<file path="src/rtl/nibble_exec_ctrl_if.sv">
// Bus between the fetch register/PC/ROM side and the nibble decode/execute stage.
interface nibble_exec_ctrl_if #(
  parameter int unsigned ACC_W  = 4,
  parameter int unsigned ADDR_W = 12
);
  logic [3:0]              instr;
  logic [ACC_W-1:0]        oprnd;
  logic [ADDR_W-ACC_W-1:0] program_byte;
  logic [ACC_W-1:0]        data_in;
  logic                    en_pc;
  logic                    en_fetch;
  logic                    load_pc;
  logic [ADDR_W-1:0]       load_addr;
  logic [ACC_W-1:0]        acc;
  logic                    c_flag;
  logic                    z_flag;
  logic [ACC_W-1:0]        out_port;
  logic                    out_valid;
  logic                    halted;

  modport master (
    output instr, oprnd, program_byte, data_in,
    input  en_pc, en_fetch, load_pc, load_addr, acc, c_flag, z_flag,
           out_port, out_valid, halted
  );

  modport slave (
    input  instr, oprnd, program_byte, data_in,
    output en_pc, en_fetch, load_pc, load_addr, acc, c_flag, z_flag,
           out_port, out_valid, halted
  );
endinterface

</file>
<file path="src/rtl/nibble_exec_ctrl.sv">
// Decode/execute controller for a 4-bit accumulator ISA; sequences PC and fetch
// register and resolves two-byte jumps using the ROM byte at the current PC.
module nibble_exec_ctrl #(
  parameter int unsigned ACC_W  = 4,
  parameter int unsigned ADDR_W = 12
) (
  input logic              clk,
  input logic              reset,
  nibble_exec_ctrl_if.slave bus
);

  localparam logic [3:0] OP_NOP  = 4'h0;
  localparam logic [3:0] OP_LIT  = 4'h1;
  localparam logic [3:0] OP_ADDI = 4'h2;
  localparam logic [3:0] OP_SUBI = 4'h3;
  localparam logic [3:0] OP_ANDI = 4'h4;
  localparam logic [3:0] OP_ORI  = 4'h5;
  localparam logic [3:0] OP_XORI = 4'h6;
  localparam logic [3:0] OP_CMPI = 4'h7;
  localparam logic [3:0] OP_IN   = 4'h8;
  localparam logic [3:0] OP_OUT  = 4'h9;
  localparam logic [3:0] OP_JMP  = 4'hA;
  localparam logic [3:0] OP_JC   = 4'hB;
  localparam logic [3:0] OP_JNC  = 4'hC;
  localparam logic [3:0] OP_JZ   = 4'hD;
  localparam logic [3:0] OP_JNZ  = 4'hE;
  localparam logic [3:0] OP_HALT = 4'hF;

  typedef enum logic [1:0] {
    S_FETCH = 2'd0,
    S_EXEC  = 2'd1,
    S_ADDR  = 2'd2,
    S_HALT  = 2'd3
  } state_e;

  state_e             state_q, state_d;
  logic [ACC_W-1:0]   acc_q, acc_d;
  logic               c_q, c_d;
  logic               z_q, z_d;
  logic [ACC_W-1:0]   out_port_q, out_port_d;
  logic               out_valid_q, out_valid_d;
  logic               halted_q, halted_d;

  logic               en_pc_c, en_fetch_c, load_pc_c;
  logic [ADDR_W-1:0]  load_addr_c;
  logic [ACC_W:0]     sum;
  logic [ACC_W-1:0]   diff;
  logic [ACC_W-1:0]   logic_res;
  logic               borrow;
  logic               taken;

  // Arithmetic shared by ADDI/SUBI/CMPI
  assign sum    = {1'b0, acc_q} + {1'b0, bus.oprnd};
  assign diff   = acc_q - bus.oprnd;
  assign borrow = (acc_q < bus.oprnd);

  always_comb begin
    taken = 1'b0;
    case (bus.instr)
      OP_JMP:  taken = 1'b1;
      OP_JC:   taken = c_q;
      OP_JNC:  taken = ~c_q;
      OP_JZ:   taken = z_q;
      OP_JNZ:  taken = ~z_q;
      default: taken = 1'b0;
    endcase
  end

  always_comb begin
    logic_res = '0;
    case (bus.instr)
      OP_ANDI: logic_res = acc_q & bus.oprnd;
      OP_ORI:  logic_res = acc_q | bus.oprnd;
      OP_XORI: logic_res = acc_q ^ bus.oprnd;
      default: logic_res = '0;
    endcase
  end

  always_comb begin
    state_d     = state_q;
    acc_d       = acc_q;
    c_d         = c_q;
    z_d         = z_q;
    out_port_d  = out_port_q;
    out_valid_d = 1'b0;
    en_pc_c     = 1'b0;
    en_fetch_c  = 1'b0;
    load_pc_c   = 1'b0;
    load_addr_c = '0;

    case (state_q)
      S_FETCH: begin
        en_fetch_c = 1'b1;
        en_pc_c    = 1'b1;
        state_d    = S_EXEC;
      end
      S_EXEC: begin
        state_d = S_FETCH;
        case (bus.instr)
          OP_NOP: ;
          OP_LIT: acc_d = bus.oprnd;
          OP_ADDI: begin
            {c_d, acc_d} = sum;
            z_d          = (sum[ACC_W-1:0] == '0);
          end
          OP_SUBI: begin
            acc_d = diff;
            c_d   = borrow;
            z_d   = (diff == '0);
          end
          OP_ANDI, OP_ORI, OP_XORI: begin
            acc_d = logic_res;
            c_d   = 1'b0;
            z_d   = (logic_res == '0);
          end
          OP_CMPI: begin
            c_d = borrow;
            z_d = (diff == '0);
          end
          OP_IN: begin
            acc_d = bus.data_in;
            z_d   = (bus.data_in == '0);
          end
          OP_OUT: begin
            out_port_d  = acc_q;
            out_valid_d = 1'b1;
          end
          OP_HALT: state_d = S_HALT;
          default: state_d = S_ADDR;
        endcase
      end
      S_ADDR: begin
        state_d = S_FETCH;
        if (taken) begin
          load_pc_c   = 1'b1;
          load_addr_c = ADDR_W'({bus.oprnd, bus.program_byte});
        end else begin
          en_pc_c = 1'b1;
        end
      end
      S_HALT: state_d = S_HALT;
      default: state_d = S_FETCH;
    endcase

    halted_d = (state_d == S_HALT);
  end

  always_ff @(posedge clk or posedge reset) begin
    if (reset) begin
      state_q     <= S_FETCH;
      acc_q       <= '0;
      c_q         <= 1'b0;
      z_q         <= 1'b0;
      out_port_q  <= '0;
      out_valid_q <= 1'b0;
      halted_q    <= 1'b0;
    end else begin
      state_q     <= state_d;
      acc_q       <= acc_d;
      c_q         <= c_d;
      z_q         <= z_d;
      out_port_q  <= out_port_d;
      out_valid_q <= out_valid_d;
      halted_q    <= halted_d;
    end
  end

  // Sequencing controls are silenced while reset is held
  assign bus.en_pc     = en_pc_c & ~reset;
  assign bus.en_fetch  = en_fetch_c & ~reset;
  assign bus.load_pc   = load_pc_c & ~reset;
  assign bus.load_addr = reset ? '0 : load_addr_c;
  assign bus.acc       = acc_q;
  assign bus.c_flag    = c_q;
  assign bus.z_flag    = z_q;
  assign bus.out_port  = out_port_q;
  assign bus.out_valid = out_valid_q;
  assign bus.halted    = halted_q;

endmodule

</file>
<file path="src/flat_wrapper.sv">
// flat-port wrapper written by rule: the top's interface ports become plain ports
module nibble_exec_ctrl_flat 
#(
  parameter int unsigned ACC_W  = 4,
  parameter int unsigned ADDR_W = 12
)
  (clk, reset, bus_instr, bus_oprnd, bus_program_byte, bus_data_in, bus_en_pc, bus_en_fetch, bus_load_pc, bus_load_addr, bus_acc, bus_c_flag, bus_z_flag, bus_out_port, bus_out_valid, bus_halted);
  nibble_exec_ctrl_if #(.ACC_W(ACC_W), .ADDR_W(ADDR_W)) bus_i ();
  input logic clk;
  input logic reset;
  input wire logic [$bits(bus_i.instr)-1:0] bus_instr;
  input wire logic [$bits(bus_i.oprnd)-1:0] bus_oprnd;
  input wire logic [$bits(bus_i.program_byte)-1:0] bus_program_byte;
  input wire logic [$bits(bus_i.data_in)-1:0] bus_data_in;
  output wire logic [$bits(bus_i.en_pc)-1:0] bus_en_pc;
  output wire logic [$bits(bus_i.en_fetch)-1:0] bus_en_fetch;
  output wire logic [$bits(bus_i.load_pc)-1:0] bus_load_pc;
  output wire logic [$bits(bus_i.load_addr)-1:0] bus_load_addr;
  output wire logic [$bits(bus_i.acc)-1:0] bus_acc;
  output wire logic [$bits(bus_i.c_flag)-1:0] bus_c_flag;
  output wire logic [$bits(bus_i.z_flag)-1:0] bus_z_flag;
  output wire logic [$bits(bus_i.out_port)-1:0] bus_out_port;
  output wire logic [$bits(bus_i.out_valid)-1:0] bus_out_valid;
  output wire logic [$bits(bus_i.halted)-1:0] bus_halted;
  assign bus_i.instr = bus_instr;
  assign bus_i.oprnd = bus_oprnd;
  assign bus_i.program_byte = bus_program_byte;
  assign bus_i.data_in = bus_data_in;
  assign bus_en_pc = bus_i.en_pc;
  assign bus_en_fetch = bus_i.en_fetch;
  assign bus_load_pc = bus_i.load_pc;
  assign bus_load_addr = bus_i.load_addr;
  assign bus_acc = bus_i.acc;
  assign bus_c_flag = bus_i.c_flag;
  assign bus_z_flag = bus_i.z_flag;
  assign bus_out_port = bus_i.out_port;
  assign bus_out_valid = bus_i.out_valid;
  assign bus_halted = bus_i.halted;
  nibble_exec_ctrl #(.ACC_W(ACC_W), .ADDR_W(ADDR_W)) u_core (.clk(clk), .reset(reset), .bus(bus_i));
endmodule
</file>
<file path="config.mk">
export PLATFORM = ihp-sg13g2
export DESIGN_NAME = nibble_exec_ctrl_flat
export DESIGN_NICKNAME = d
export VERILOG_FILES = /design/src/rtl/nibble_exec_ctrl_if.sv /design/src/rtl/nibble_exec_ctrl.sv /design/src/flat_wrapper.sv
export SDC_FILE = /design/constraint.sdc
export NUM_CORES = 1
export LEC_CHECK = 0
export BUFFER_PORTS_ARGS = -buffer_cell sg13g2_buf_2
export CAP_MARGIN = 0
export CELL_PAD_IN_SITES_DETAIL_PLACEMENT = 1
export CELL_PAD_IN_SITES_GLOBAL_PLACEMENT = 2
export CORE_ASPECT_RATIO = 1.75
export CORE_MARGIN = 25
export CORE_UTILIZATION = 25
export DETAILED_ROUTE_END_ITERATION = 12
export PLACE_DENSITY_LB_ADDON = 0.1
export SYNTH_ARGS = -nofsm -noshare
export SYNTH_HDL_FRONTEND = slang
export SYNTH_SLANG_ARGS = --single-unit
</file>
<file path="constraint.sdc">
create_clock -name clk -period 1.4 [get_ports clk]
set_input_delay 0.28 -clock clk [delete_from_list [all_inputs] [get_ports clk]]
set_output_delay 0.28 -clock clk [all_outputs]
set_load 0.01 [all_outputs]
</file>
=== Yosys cells after proc, flatten, opt, wreduce, memory -nomap -nowiden ===
Index checks and enable logic that the tools add are counted.

* Bits in registers: 14
* Word-level logic and storage cells: 71
* Output and inout bits: 27
* Input bits: 22

* Bitwise operators: 9
* Add/sub/neg operators: 2
* Multiplexer cells: 17
* Magnitude comparators: 1
* Equal/unequal tests: 19
* Reduce and logical (&&, ||, !) cells: 16

{| class="wikitable"
|+ Operators with widths
! cell !! number
|-
| $mux 12 || 3
|-
| $eq 4x4->1 const B || 8
|-
| $logic_not 4->1 || 5
|-
| $pmux 4 s5 || 1
|-
| $eq 4x3->1 const B || 4
|-
| $pmux 4 s3 || 1
|-
| $reduce_or 10->1 || 1
|-
| $eq 4x2->1 const B || 2
|-
| $pmux 2 s4 || 1
|-
| $reduce_and 2->1 || 4
|-
| $eq 2x2->1 const B || 3
|-
| $mux 1 || 6
|-
| $add 4x4->5 || 1
|-
| $pmux 1 s5 || 1
|-
| $reduce_bool 5->1 || 1
|-
| $and 4x4->4 || 1
|-
| $eq 4x1->1 const B || 1
|-
| $lt 4x4->1 || 1
|-
| $or 4x4->4 || 1
|-
| $pmux 1 s4 || 1
|-
| $pmux 2 s2 || 1
|-
| $reduce_bool 4->1 || 1
|-
| $sub 4x4->4 || 1
|-
| $xor 4x4->4 || 1
|-
| 9 further kinds || 13
|}

=== Logic depth before layout (Yosys ltp) ===
Gate-level depths: netlist of the first run.

* Depth after elaboration: 5
* Depth in mapped cells: 9
* Depth with buffers taken out: 6

=== Worst setup path after synthesis of the first run ===
OpenSTA, ideal clock, no wires.

* Path type: input to output
* Start: input port bus_instr[0]
* End: output port bus_load_addr[0]
* Data required time: 1.120 ns
* Slack: 0.125 ns
* Buffers on the path: 2
* Data arrival time: 0.995 ns
* Cell stages on the path: 8
* Cells stage by stage: buf_8 -> nor2_1 -> a21oi_1 -> nand2_1 -> o21ai_1 -> nor4_2 -> buf_2 -> and2_1

* Cells in the longest elaborated chain, start to end: 5
* Elaborated cells between the ends (all ways): 9
* Classes of those cells: eq/ne (5); mux (4)

{| class="wikitable"
|+ Ends and longest elaborated chain
! element !! line !! text
|-
| start, declared || flat_wrapper.sv:11 || <nowiki>input wire logic [$bits(bus_i.instr)-1:0] bus_instr;</nowiki>
|-
| $eq 4x4->1 || nibble_exec_ctrl.sv:59 || <nowiki>case (bus.instr)</nowiki>
|-
| $pmux 1 s5 * || nibble_exec_ctrl.sv:59 ||
|-
| $mux 12 * || nibble_exec_ctrl.sv:134 || <nowiki>if (taken) begin</nowiki>
|-
| $mux 12 * || nibble_exec_ctrl.sv:91 || <nowiki>case (state_q)</nowiki>
|-
| $mux 12 * || nibble_exec_ctrl.sv:172 || <nowiki>assign bus.load_addr = reset ? '0 : load_addr_c;</nowiki>
|-
| end, declared || flat_wrapper.sv:18 || <nowiki>output wire logic [$bits(bus_i.load_addr)-1:0] bus_load_addr;</nowiki>
|}

Mark *: on every way between the ends. The rest lies on a longest branch, timed or not.

=== Worst setup path after layout of the first run ===
* Start: register u_core.z_q, in the netlist u_core.bus.z_flag
* End: output port bus_load_addr[5]

* Cells in the longest elaborated chain, start to end: 5

{| class="wikitable"
|+ Ends and longest elaborated chain
! element !! line !! text
|-
| start, declared || nibble_exec_ctrl.sv:39 || <nowiki>logic z_q, z_d;</nowiki>
|-
| start signal, assigned || nibble_exec_ctrl.sv:161 || <nowiki>z_q <= z_d;</nowiki>
|-
| $not 1->1 || nibble_exec_ctrl.sv:64 || <nowiki>OP_JNZ: taken = ~z_q;</nowiki>
|-
| $pmux 1 s5 * || nibble_exec_ctrl.sv:59 ||
|-
| $mux 12 * || nibble_exec_ctrl.sv:134 ||
|-
| $mux 12 * || nibble_exec_ctrl.sv:91 ||
|-
| $mux 12 * || nibble_exec_ctrl.sv:172 ||
|}

Marks and branches as above.

==> results.toml, run 1 <==
[floorplan]
core_um2 = 10200
start_util = 0.259
io_pins = 49
die_x_um = 128
dieHeight_um = 186
tap-cell-count = 0
core.rowCount = 35
dieArea_um2 = 23800

[routing]
ant_nets = 0
first_pass_iters = 4
vias_per_cell = 5.77
wl_per_cell_um = 29.4
drc = 0
via_count = 1718
totalWireLength_mm = 8.75
first_iter_violations = 99

[setup_path]
crit_arrival_ns = 1.08
crit_fanout = 5
end_kind = "primary output"
critPathKind = "reg2out"
required_ns = 1.12
startpoint_type = "flop"

[sta]
timing.final.crit_period_ns = 1.36
final-hold-violation-count = 0
finClkSkew_ns = 0.000558
fin_worst_hold_slack_ns = 0.286
period_share = 0.973
drv_fanout = 0
setup_viol = 0
slew_violations = 0
tightest_slew_ns = 0.256
tns_ns = 0
setup_ws_ns = 0.0376
slew_headroom = 0.898
rsz0062_at_grt = "yes"
fmax_ghz = 0.734

[power_and_ir_drop]
p_leak_nw = 416
power_density_nw_per_um2 = 596
power_mw = 2.00
peakVddDrop_v = 0.00203

[cts]
h-tree-depth = 1
clockBufferDepth = 2
cts_root_buf = "buf_4"
clk_latency_ns = 0.17
path_clk_slew_ns = 0.05
numCtsBuffers = 3
clock-sinks = 14
cts_tree = "built"

[placement]
port_buffers = 48
pre_cts_ws_ns = -0.0331
gp_congestion = 0.535
placed_cell_area_um2 = 3230
hpwl_mm = 7.60
placed_cells = 289

[final_layout]
antennaDiodeCount = 0
stdcell_area_um2 = 3360
regArea_um2 = 689
n_fill_cell = 817
utilization = 0.329
multi_input_area_um2 = 1640
fin_cells = 298
syn_to_final_growth_pct = 27.2
drive_gt1_frac = 0.258
fin_nets = 322

[yosys]
synth.top_cells.by_count = "20 x and2_1, 20 x nor2_1, 19 x a21oi_1, 18 x nand2_1, 16 x o21ai_1"
synthTopCellsByArea = "dfrbpq_1 26%, and2_1 6.9%, a21oi_1 6.5%"
yosys_warnings = 1
yosysTopAreaCell = "dfrbpq_1"
syn_nets = 230
synth_top_area_frac = 0.259
synth_cell_types = 28
ys.flop_type = "dfrbpq_1"
syn_inst = 208
syn_area_um2 = 2640
synth-seq-cells = 14
avgSynthCellArea_um2 = 12.7
ys_seq_area_frac = 0.259

[grt]
grt_pass1_vias = 1823
groute.usage.overall = 0.0520
grt_pass1_wl_mm = 13.2
grt_overflow = 0
antenna_found_initial = 0
grt_max_degree = 9

[status]
status = "finished, final reports clean"

[worst_hold_path]
hp-class = "reg2reg"

[run]
drv_cap = 0
[placed cells by master (no fill, tap or decap), types with 4 or more instances in the layout]
| master | count |
|---|---|
| a221oi_1 | 11 |
| xnor2_1 | 6 |
| dfrbpq_1 | 12 |
| a22oi_1 | 4 |
| a21oi_1 | 17 |
| o21ai_1 | 16 |
| inv_1 | 11 |
| nor4_1 | 6 |
| a21o_1 | 5 |
| nor2_2 | 4 |
| buf_4 | 6 |
| buf_2 | 55 |
| and2_1 | 20 |
| nor2_1 | 19 |
| nor3_1 | 5 |
| nand2_1 | 18 |
| buf_1 | 44 |
| nand2b_1 | 4 |
| xor2_1 | 4 |
| nand3_1 | 4 |
| nor2b_1 | 5 |
[metal layers]
| metal | wire (µm) | GRT usage |
|---|---|---|
| Metal2 | 4940 | 0.141 |
| Metal4 | 150 | 0 |
| Metal3 | 3660 | 0.0743 |
| Metal5 | 0 | 0 |
[kinds of logic (layout without fill, tap and decap cells)]
kind of cell	count (synthesis)	count (layout)	share of synthesized area
muxes	3	3	0.0206
and+or+nand+nor	95	95	0.316
buffers and inverters	31	121	0.128
AOI/OAI and AO/OA	55	55	0.221
xor gates and xnor gates	10	10	0.0549
DFF	14	14	0.259
[worst max-delay path, stage by stage, from the launching register on]
cell	delay (ns)
dfrbpq_2	0.20
nor2_2	0.05
a21oi_1	0.03
nand2_1	0.04
o21ai_1	0.08
nor4_2	0.19
buf_2	0.15
and2_1	0.09
buf_2	0.09
[report_power, final]
| part | switching (mW) | internal, mW | total, mW |
|---|---|---|---|
| sequential | 0.119 | 0.769 | 0.888 |
| combinational | 0.521 | 0.437 | 0.958 |
| clock | 0.0781 | 0.0791 | 0.158 |
| total | 0.718 | 1.29 | 2.00 |
[state kept, by name, indices dropped and copies added, names as in the netlist]
name                  cells
u_core.bus.acc            4
u_core.bus.out_port       4
u_core.bus.halted         1
u_core.bus.c_flag         1
u_core.bus.z_flag         1
u_core.bus.out_valid      1
u_core.state_q            2
[worst paths after layout]
kind | from | endpoint | slack (ns) | cells past startpoint
worst max-delay path | u_core.bus.z_flag | bus_load_addr[5] | 0.04 | 8
worst min-delay path | u_core.bus.out_port[0] | u_core.bus.out_port[0] | 0.29 | 2
worst max register to register | u_core.bus.acc[0] | u_core.bus.acc[1] | 0.19 | 7
worst min register to register | u_core.bus.out_port[0] | u_core.bus.out_port[0] | 0.29 | 2
max in group asynchronous | reset | u_core.bus.acc[0] | 0.68 | 3
min in group asynchronous | reset | u_core.bus.c_flag | 0.51 | 2
[layout make-up]
type	count	share of cell area
inverters	14	0.0243
repair buffers	104	0.270
multi-input cells	163	0.488
clock buffers	3	0.0129
flip-flops and latches	14	0.205
[repair_timing]
action | in CTS | in global routing
cloned | 0 | 0
pin swaps | 2 | 10
hold endpoints to repair | 0 | 0
setup buffers | 2 | 4
setup endpoints to repair | 12 | 14
resized for setup | 7 | 6
hold buffers | 0 | 0
No activity file was read; power rests on OpenSTA's default activity.
==> run 2, diff against run 1 <==
- CORE_ASPECT_RATIO: 1.75 -> unset
- CTS_BUF_LIST: unset -> sg13g2_buf_16
- clock period: 1.4 -> 1.1 ns (I/O delays scaled with it)
==> run 2 against run 1 <==
Against the previous run: the flow now finishes with violations (setup timing); count of clock-buffer cells in the layout did not move; power rose by 60%; critical path depth did not move; via count rose by 7.5%; sequential share of layout area fell by 3.5 points; register-to-register slack got worse by 0.17 ns; clock skew rose by 0.0010 ns; wire length fell by 2.3%; setup slack got worse by 0.20 ns; critical path type unchanged; largest cell class unchanged; highest routed layer unchanged.
==> results.toml, run 2 (synthesized netlist as in run 1, its figures left out) <==
[floorplan]
dieArea_um2 = 23400
io_pins = 49
start_util = 0.263
dieHeight_um = 153
core_um2 = 10000
die_x_um = 153
core.rowCount = 26
tap-cell-count = 0

[setup_path]
r2r-start = "u_core.bus.acc[2]"
end_kind = "primary output"
cp_slowest_cell = "dfrbpq_2"
startpoint_type = "flop"
required_ns = 0.88
worst-r2r-setup-slack_ns = 0.02
slowest_delay_ns = 0.19
worst_r2r_path_depth = 7
path_cells = "buf_1 > a21oi_1 > inv_1 > nor4_2 > buf_2 > buf_2 > and2_1 > buf_2"
crit_fanout = 3
regToRegEndpoint = "u_core.bus.acc[3]"
crit_top_cell = "buf_2"
crit_arrival_ns = 1.04
critPathKind = "reg2out"

[routing]
drc = 0
wl_per_cell_um = 25.3
ant_nets = 0
first_iter_violations = 80
totalWireLength_mm = 8.54
first_pass_iters = 4
wl_metal3_mm = 3.88
vias_per_cell = 5.46
via_count = 1846
dr_wl_metal4_um = 41
drt-metal2-wl_mm = 4.62

[sta]
period_share = 1.15
finClkSkew_ns = 0.00158
tightest_slew_ns = 0.222
slew_headroom = 0.911
drv_fanout = 0
rsz0062_at_grt = "yes"
slew_violations = 0
timing.final.crit_period_ns = 1.26
setup_ws_ns = -0.162
fmax_ghz = 0.793
final-hold-violation-count = 0
setup_viol = 14

[grt]
grt_pass1_wl_mm = 13.1
groute.usage.overall = 0.0481
grt_overflow = 0
antenna_found_initial = 0
grt_pass1_vias = 2020
grt_max_degree = 9

[placement]
hpwl_mm = 7.06
placed_cells = 324
gp_congestion = 0.502
port_buffers = 48

[worst_hold_path]
hp-class = "reg2reg"
min_from = "u_core.bus.out_port[0]"
min_to = "u_core.bus.out_port[0]"
whs_path_depth = 2

[final_layout]
antennaDiodeCount = 0
drive_gt1_frac = 0.349
syn_to_final_growth_pct = 55.1
final_common_cell = "buf_1"
layout_common_cells = "66 x buf_1, 58 x buf_2, 18 x and2_1"
fin_nets = 362
fin_cells = 338

[cts]
clock-sinks = 14
ctsHoldBuffers = 0
cts_root_buf = "buf_16"
clk_latency_ns = 0.12
h-tree-depth = 1
cts_tree = "built"
clockBufferDepth = 2
path_clk_slew_ns = 0.02
numCtsBuffers = 3

[run]
drv_cap = 0

[power_and_ir_drop]
power_density_nw_per_um2 = 782
power_mw = 3.21
p_leak_nw = 368
peakVddDrop_v = 0.0170

[status]
violations = "setup timing"
status = "complete, but fails checks"
[run 2: cell count changes in the layout (fill, tap and decap cells not counted), moves of 5 or more]
cell     delta
a21oi_1     -5
buf_8      +10
buf_1      +22
a21oi_2     +5
[run 2: worst max-delay path by stage]
| stage | from | end | cells after the start |
|---|---|---|---|
| 2_1_floorplan | bus_instr[0] | bus_load_addr[9] | 8 |
| 5_1_grt | u_core.bus.z_flag | bus_load_addr[11] | 9 |
| 4_1_cts | u_core.bus.z_flag | bus_load_addr[4] | 9 |
| 6_report | u_core.bus.c_flag | bus_load_addr[4] | 8 |
| 3_3_place_gp | bus_instr[1] | bus_load_addr[11] | 10 |
| 3_5_place_dp | bus_instr[1] | bus_load_addr[4] | 10 |
[run 2: routing by layer]
metal   share of wire  global-route usage
Metal2           0.54               0.114
Metal3           0.45              0.0816
Metal4         0.0048                   0
Metal5              0                   0
[run 2: worst max-delay path: cells and delay by family, from the launching register on]
family	cells	cell delay, ns
flops	1	0.19
simple gates	2	0.21
buf+inv	5	0.44
compound gates	1	0.07
[run 2: cell type report]
type	count	area, µm²
Clock buffer	3	136
Timing Repair Buffer	144	1440
Fill cell	763	5950
Multi-Input combinational cell	163	1750
Sequential cell	14	695
Inverter	14	83.5
[run 2: what timing repair did]
action	in CTS	in global routing
setup buffers	2	9
endpoints found under the setup margin	20	22
gates resized for setup	13	48
pin swaps	8	23
[run 2: where the power goes]
part           internal, mW  switching (mW)  total (mW)
sequential            0.994           0.129        1.12
combinational         0.778           0.754        1.53
clock                 0.397           0.154       0.552
[run 2: stage by stage]
stage	cell area, µm²	utilization	worst slack [ns]	setup TNS (ns)	hold WS [ns]
global route	4100	0.408	-0.275	-3.72	0.305
floorplan	2670	-	-0.0371	-0.305	0.288
detailed placement	3520	0.350	-0.234	-3.57	0.275
CTS	3730	0.372	-0.176	-2.18	0.282
finish	4100	0.408	-0.162	-2.00	0.277
global placement	3520	0.350	-0.215	-3.54	0.270
==> run 3, diff against run 2 <==
- ABC_AREA: unset -> 1
- SETUP_SLACK_MARGIN: unset -> 0.2
==> run 3 against run 2 <==
Against the previous run: critical endpoint is now bus_load_addr[6]; count of clock-buffer cells in the layout stayed put; setup slack worse by 0.15 ns; hold slack better by 0.0049 ns; maximum frequency is 11% lower; critical path type unchanged; the run still ends with setup timing unresolved; via count is 4.4% lower; combinational power is 76% lower; global-route usage is 0.31 points higher; synthesized area is 11% lower; largest cell class unchanged; design area is 0.18% lower; critical path depth is 1 higher; clock skew is 0.0021 ns higher; final cell count is 8.6% higher.
==> results.toml, run 3 <==
[status]
status = "complete, but fails checks"
violations = "setup timing"

[sta]
slew_violations = 0
setup_ws_ns = -0.311
finClkSkew_ns = 0.00371
setup_viol = 14
timing.final.crit_period_ns = 1.41
period_share = 1.28
slew_headroom = 0.908
final-hold-violation-count = 0
tightest_slew_ns = 0.230
rsz0062_at_grt = "yes"
fmax_ghz = 0.709
drv_fanout = 0

[yosys]
synth_top_area_frac = 0.290
ys.flop_type = "dfrbpq_1"
avgSynthCellArea_um2 = 10.9
synth_cell_types = 21
synthTopCellsByArea = "dfrbpq_1 29%, nand2_1 18%, nor2_1 8.6%"
syn_inst = 216
syn_nets = 238
syn_area_um2 = 2360
yosys_warnings = 1
yosysMostFrequentCell = "nand2_1"
yosysTopAreaCell = "dfrbpq_1"
synth-seq-cells = 14
ys_seq_area_frac = 0.290
synth.top_cells.by_count = "58 x nand2_1, 28 x nor2_1, 23 x inv_1, 14 x dfrbpq_1, 13 x nor2b_1"

[floorplan]
start_util = 0.259
dieArea_um2 = 21700
core_um2 = 9120
core.rowCount = 25
io_pins = 49
die_x_um = 147
tap-cell-count = 0
dieHeight_um = 147

[cts]
cts_tree = "built"
cts_root_buf = "buf_16"
h-tree-depth = 1
clock-sinks = 14
clockBufferDepth = 2
path_clk_slew_ns = 0.03
clk_latency_ns = 0.12
numCtsBuffers = 3

[final_layout]
n_fill_cell = 728
fin_nets = 390
utilization = 0.449
syn_to_final_growth_pct = 73.1
drive_gt1_frac = 0.373
antennaDiodeCount = 0
layout_common_cells = "84 x buf_1, 53 x buf_2, 41 x nand2_1"
final_common_cell = "buf_1"
fin_cells = 367
stdcell_area_um2 = 4090

[power_and_ir_drop]
p_leak_nw = 302
peakVddDrop_v = 0.00424
power_density_nw_per_um2 = 392
power_mw = 1.60

[setup_path]
path_cells = "nand2b_1 > nand3_1 > o21ai_1 > nand2_1 > nor3_2 > inv_2 > buf_8 > nor2b_1 > buf_2"
startpoint_type = "flop"
crit_fanout = 8
required_ns = 0.88
slowest_delay_ns = 0.20
crit_arrival_ns = 1.19
end_kind = "primary output"
crit_family = "simple AND/OR/NAND/NOR gates"
cp_slowest_cell = "dfrbpq_2"
critical_path_buf_inv_count = 3
critPathKind = "reg2out"

[grt]
grt_max_degree = 9
grt_overflow = 0
grt_pass1_vias = 1953
groute.usage.overall = 0.0512
grt_pass1_wl_mm = 12.5
antenna_found_initial = 0

[routing]
dr_wl_metal4_um = 89
top_layer = "Metal4"
wl_per_cell_um = 22.3
via_count = 1764
ant_nets = 0
drt-metal2-wl_mm = 4.64
totalWireLength_mm = 8.20
wl_metal3_mm = 3.47
drc = 0
vias_per_cell = 4.81
first_pass_iters = 4
first_iter_violations = 73

[placement]
port_buffers = 48
placed_cell_area_um2 = 3430
placed_cells = 345
pre_cts_ws_ns = -0.224
gp_congestion = 0.517
hpwl_mm = 6.69

[run]
drv_cap = 0

[worst_hold_path]
hp-class = "reg2reg"
[run 3: cell types whose count changed after synthesis, moves of 9 or more]
| cell | before | now |
|---|---|---|
| nand2_2 | 0 | 10 |
| nand2_1 | 18 | 58 |
| inv_1 | 14 | 23 |
| and2_1 | 20 | 0 |
| a21oi_1 | 19 | 5 |
| a221oi_1 | 11 | 0 |
[run 3: per-layer routing]
| layer | vias up | GRT usage |
|---|---|---|
| Metal5 | - | 0 |
| Metal4 | 0 | 0.00149 |
| Metal3 | 13 | 0.0815 |
| Metal2 | 763 | 0.127 |
| Metal1 | 988 | - |
[run 3: power by group]
| part | internal, mW | switching, mW |
|---|---|---|
| Clock | 0.400 | 0.158 |
| Combinational | 0.181 | 0.182 |
| Sequential | 0.676 | 0.00633 |
| Total | 1.26 | 0.346 |
[run 3: worst register-to-register path, stage by stage (launching register included)]
cell,delay [ns]
dfrbpq_2,0.20
xnor2_1,0.12
buf_1,0.11
nand2_2,0.07
nand2_2,0.05
nand2_2,0.06
nand2_2,0.05
nand2_2,0.06
nand2_2,0.05
nand2_2,0.05
nand2_2,0.03
nor2b_1,0.03
nor2_1,0.04
[run 3: kinds of logic after synthesis]
logic type	Yosys count	synth area share
buffers and inverters	32	0.0837
xor gates and xnor gates	4	0.0246
muxes	1	0.00767
DFF	14	0.290
and+or+nand+nor	146	0.519
AOI/OAI and AO/OA	19	0.0752
[run 3: repair_timing]
| item | CTS | global route |
|---|---|---|
| pin swaps | 17 | 23 |
| setup buffers | 12 | 6 |
| hold buffers | 0 | 0 |
| resized for setup | 36 | 30 |
| endpoints found under the setup margin | 25 | 26 |
| cloned | 0 | 0 |
[run 3: metrics by stage]
step                setup TNS [ns]  hold slack (ns)
finish                       -3.83            0.282
global route                 -5.17            0.304
CTS                          -2.56            0.286
detailed placement           -3.46            0.280
global placement             -3.18            0.278
floorplan                        0            0.294
[run 3: final timing paths]
path | startpoint | endpoint | slack, ns | depth (start not counted)
setup / recovery | u_core.bus.c_flag | bus_load_addr[6] | -0.31 | 9
hold / removal | u_core.bus.out_port[2] | u_core.bus.out_port[2] | 0.28 | 2
setup reg to reg | u_core.bus.acc[1] | u_core.bus.acc[3] | 0.06 | 12
hold reg to reg | u_core.bus.out_port[2] | u_core.bus.out_port[2] | 0.28 | 2
max in group asynchronous | reset | u_core.bus.acc[2] | 0.39 | 3
min in group asynchronous | reset | u_core.bus.halted | 0.40 | 2
[run 3: cell type report]
class	count	area (µm²)	share of cell area
clock buffers	3	136	0.0332
clock inverters	1	5.44	0.00133
inverters	31	201	0.0492
multi-input cells	170	1620	0.396
flip-flops and latches	14	693	0.169
repair buffers	148	1440	0.351
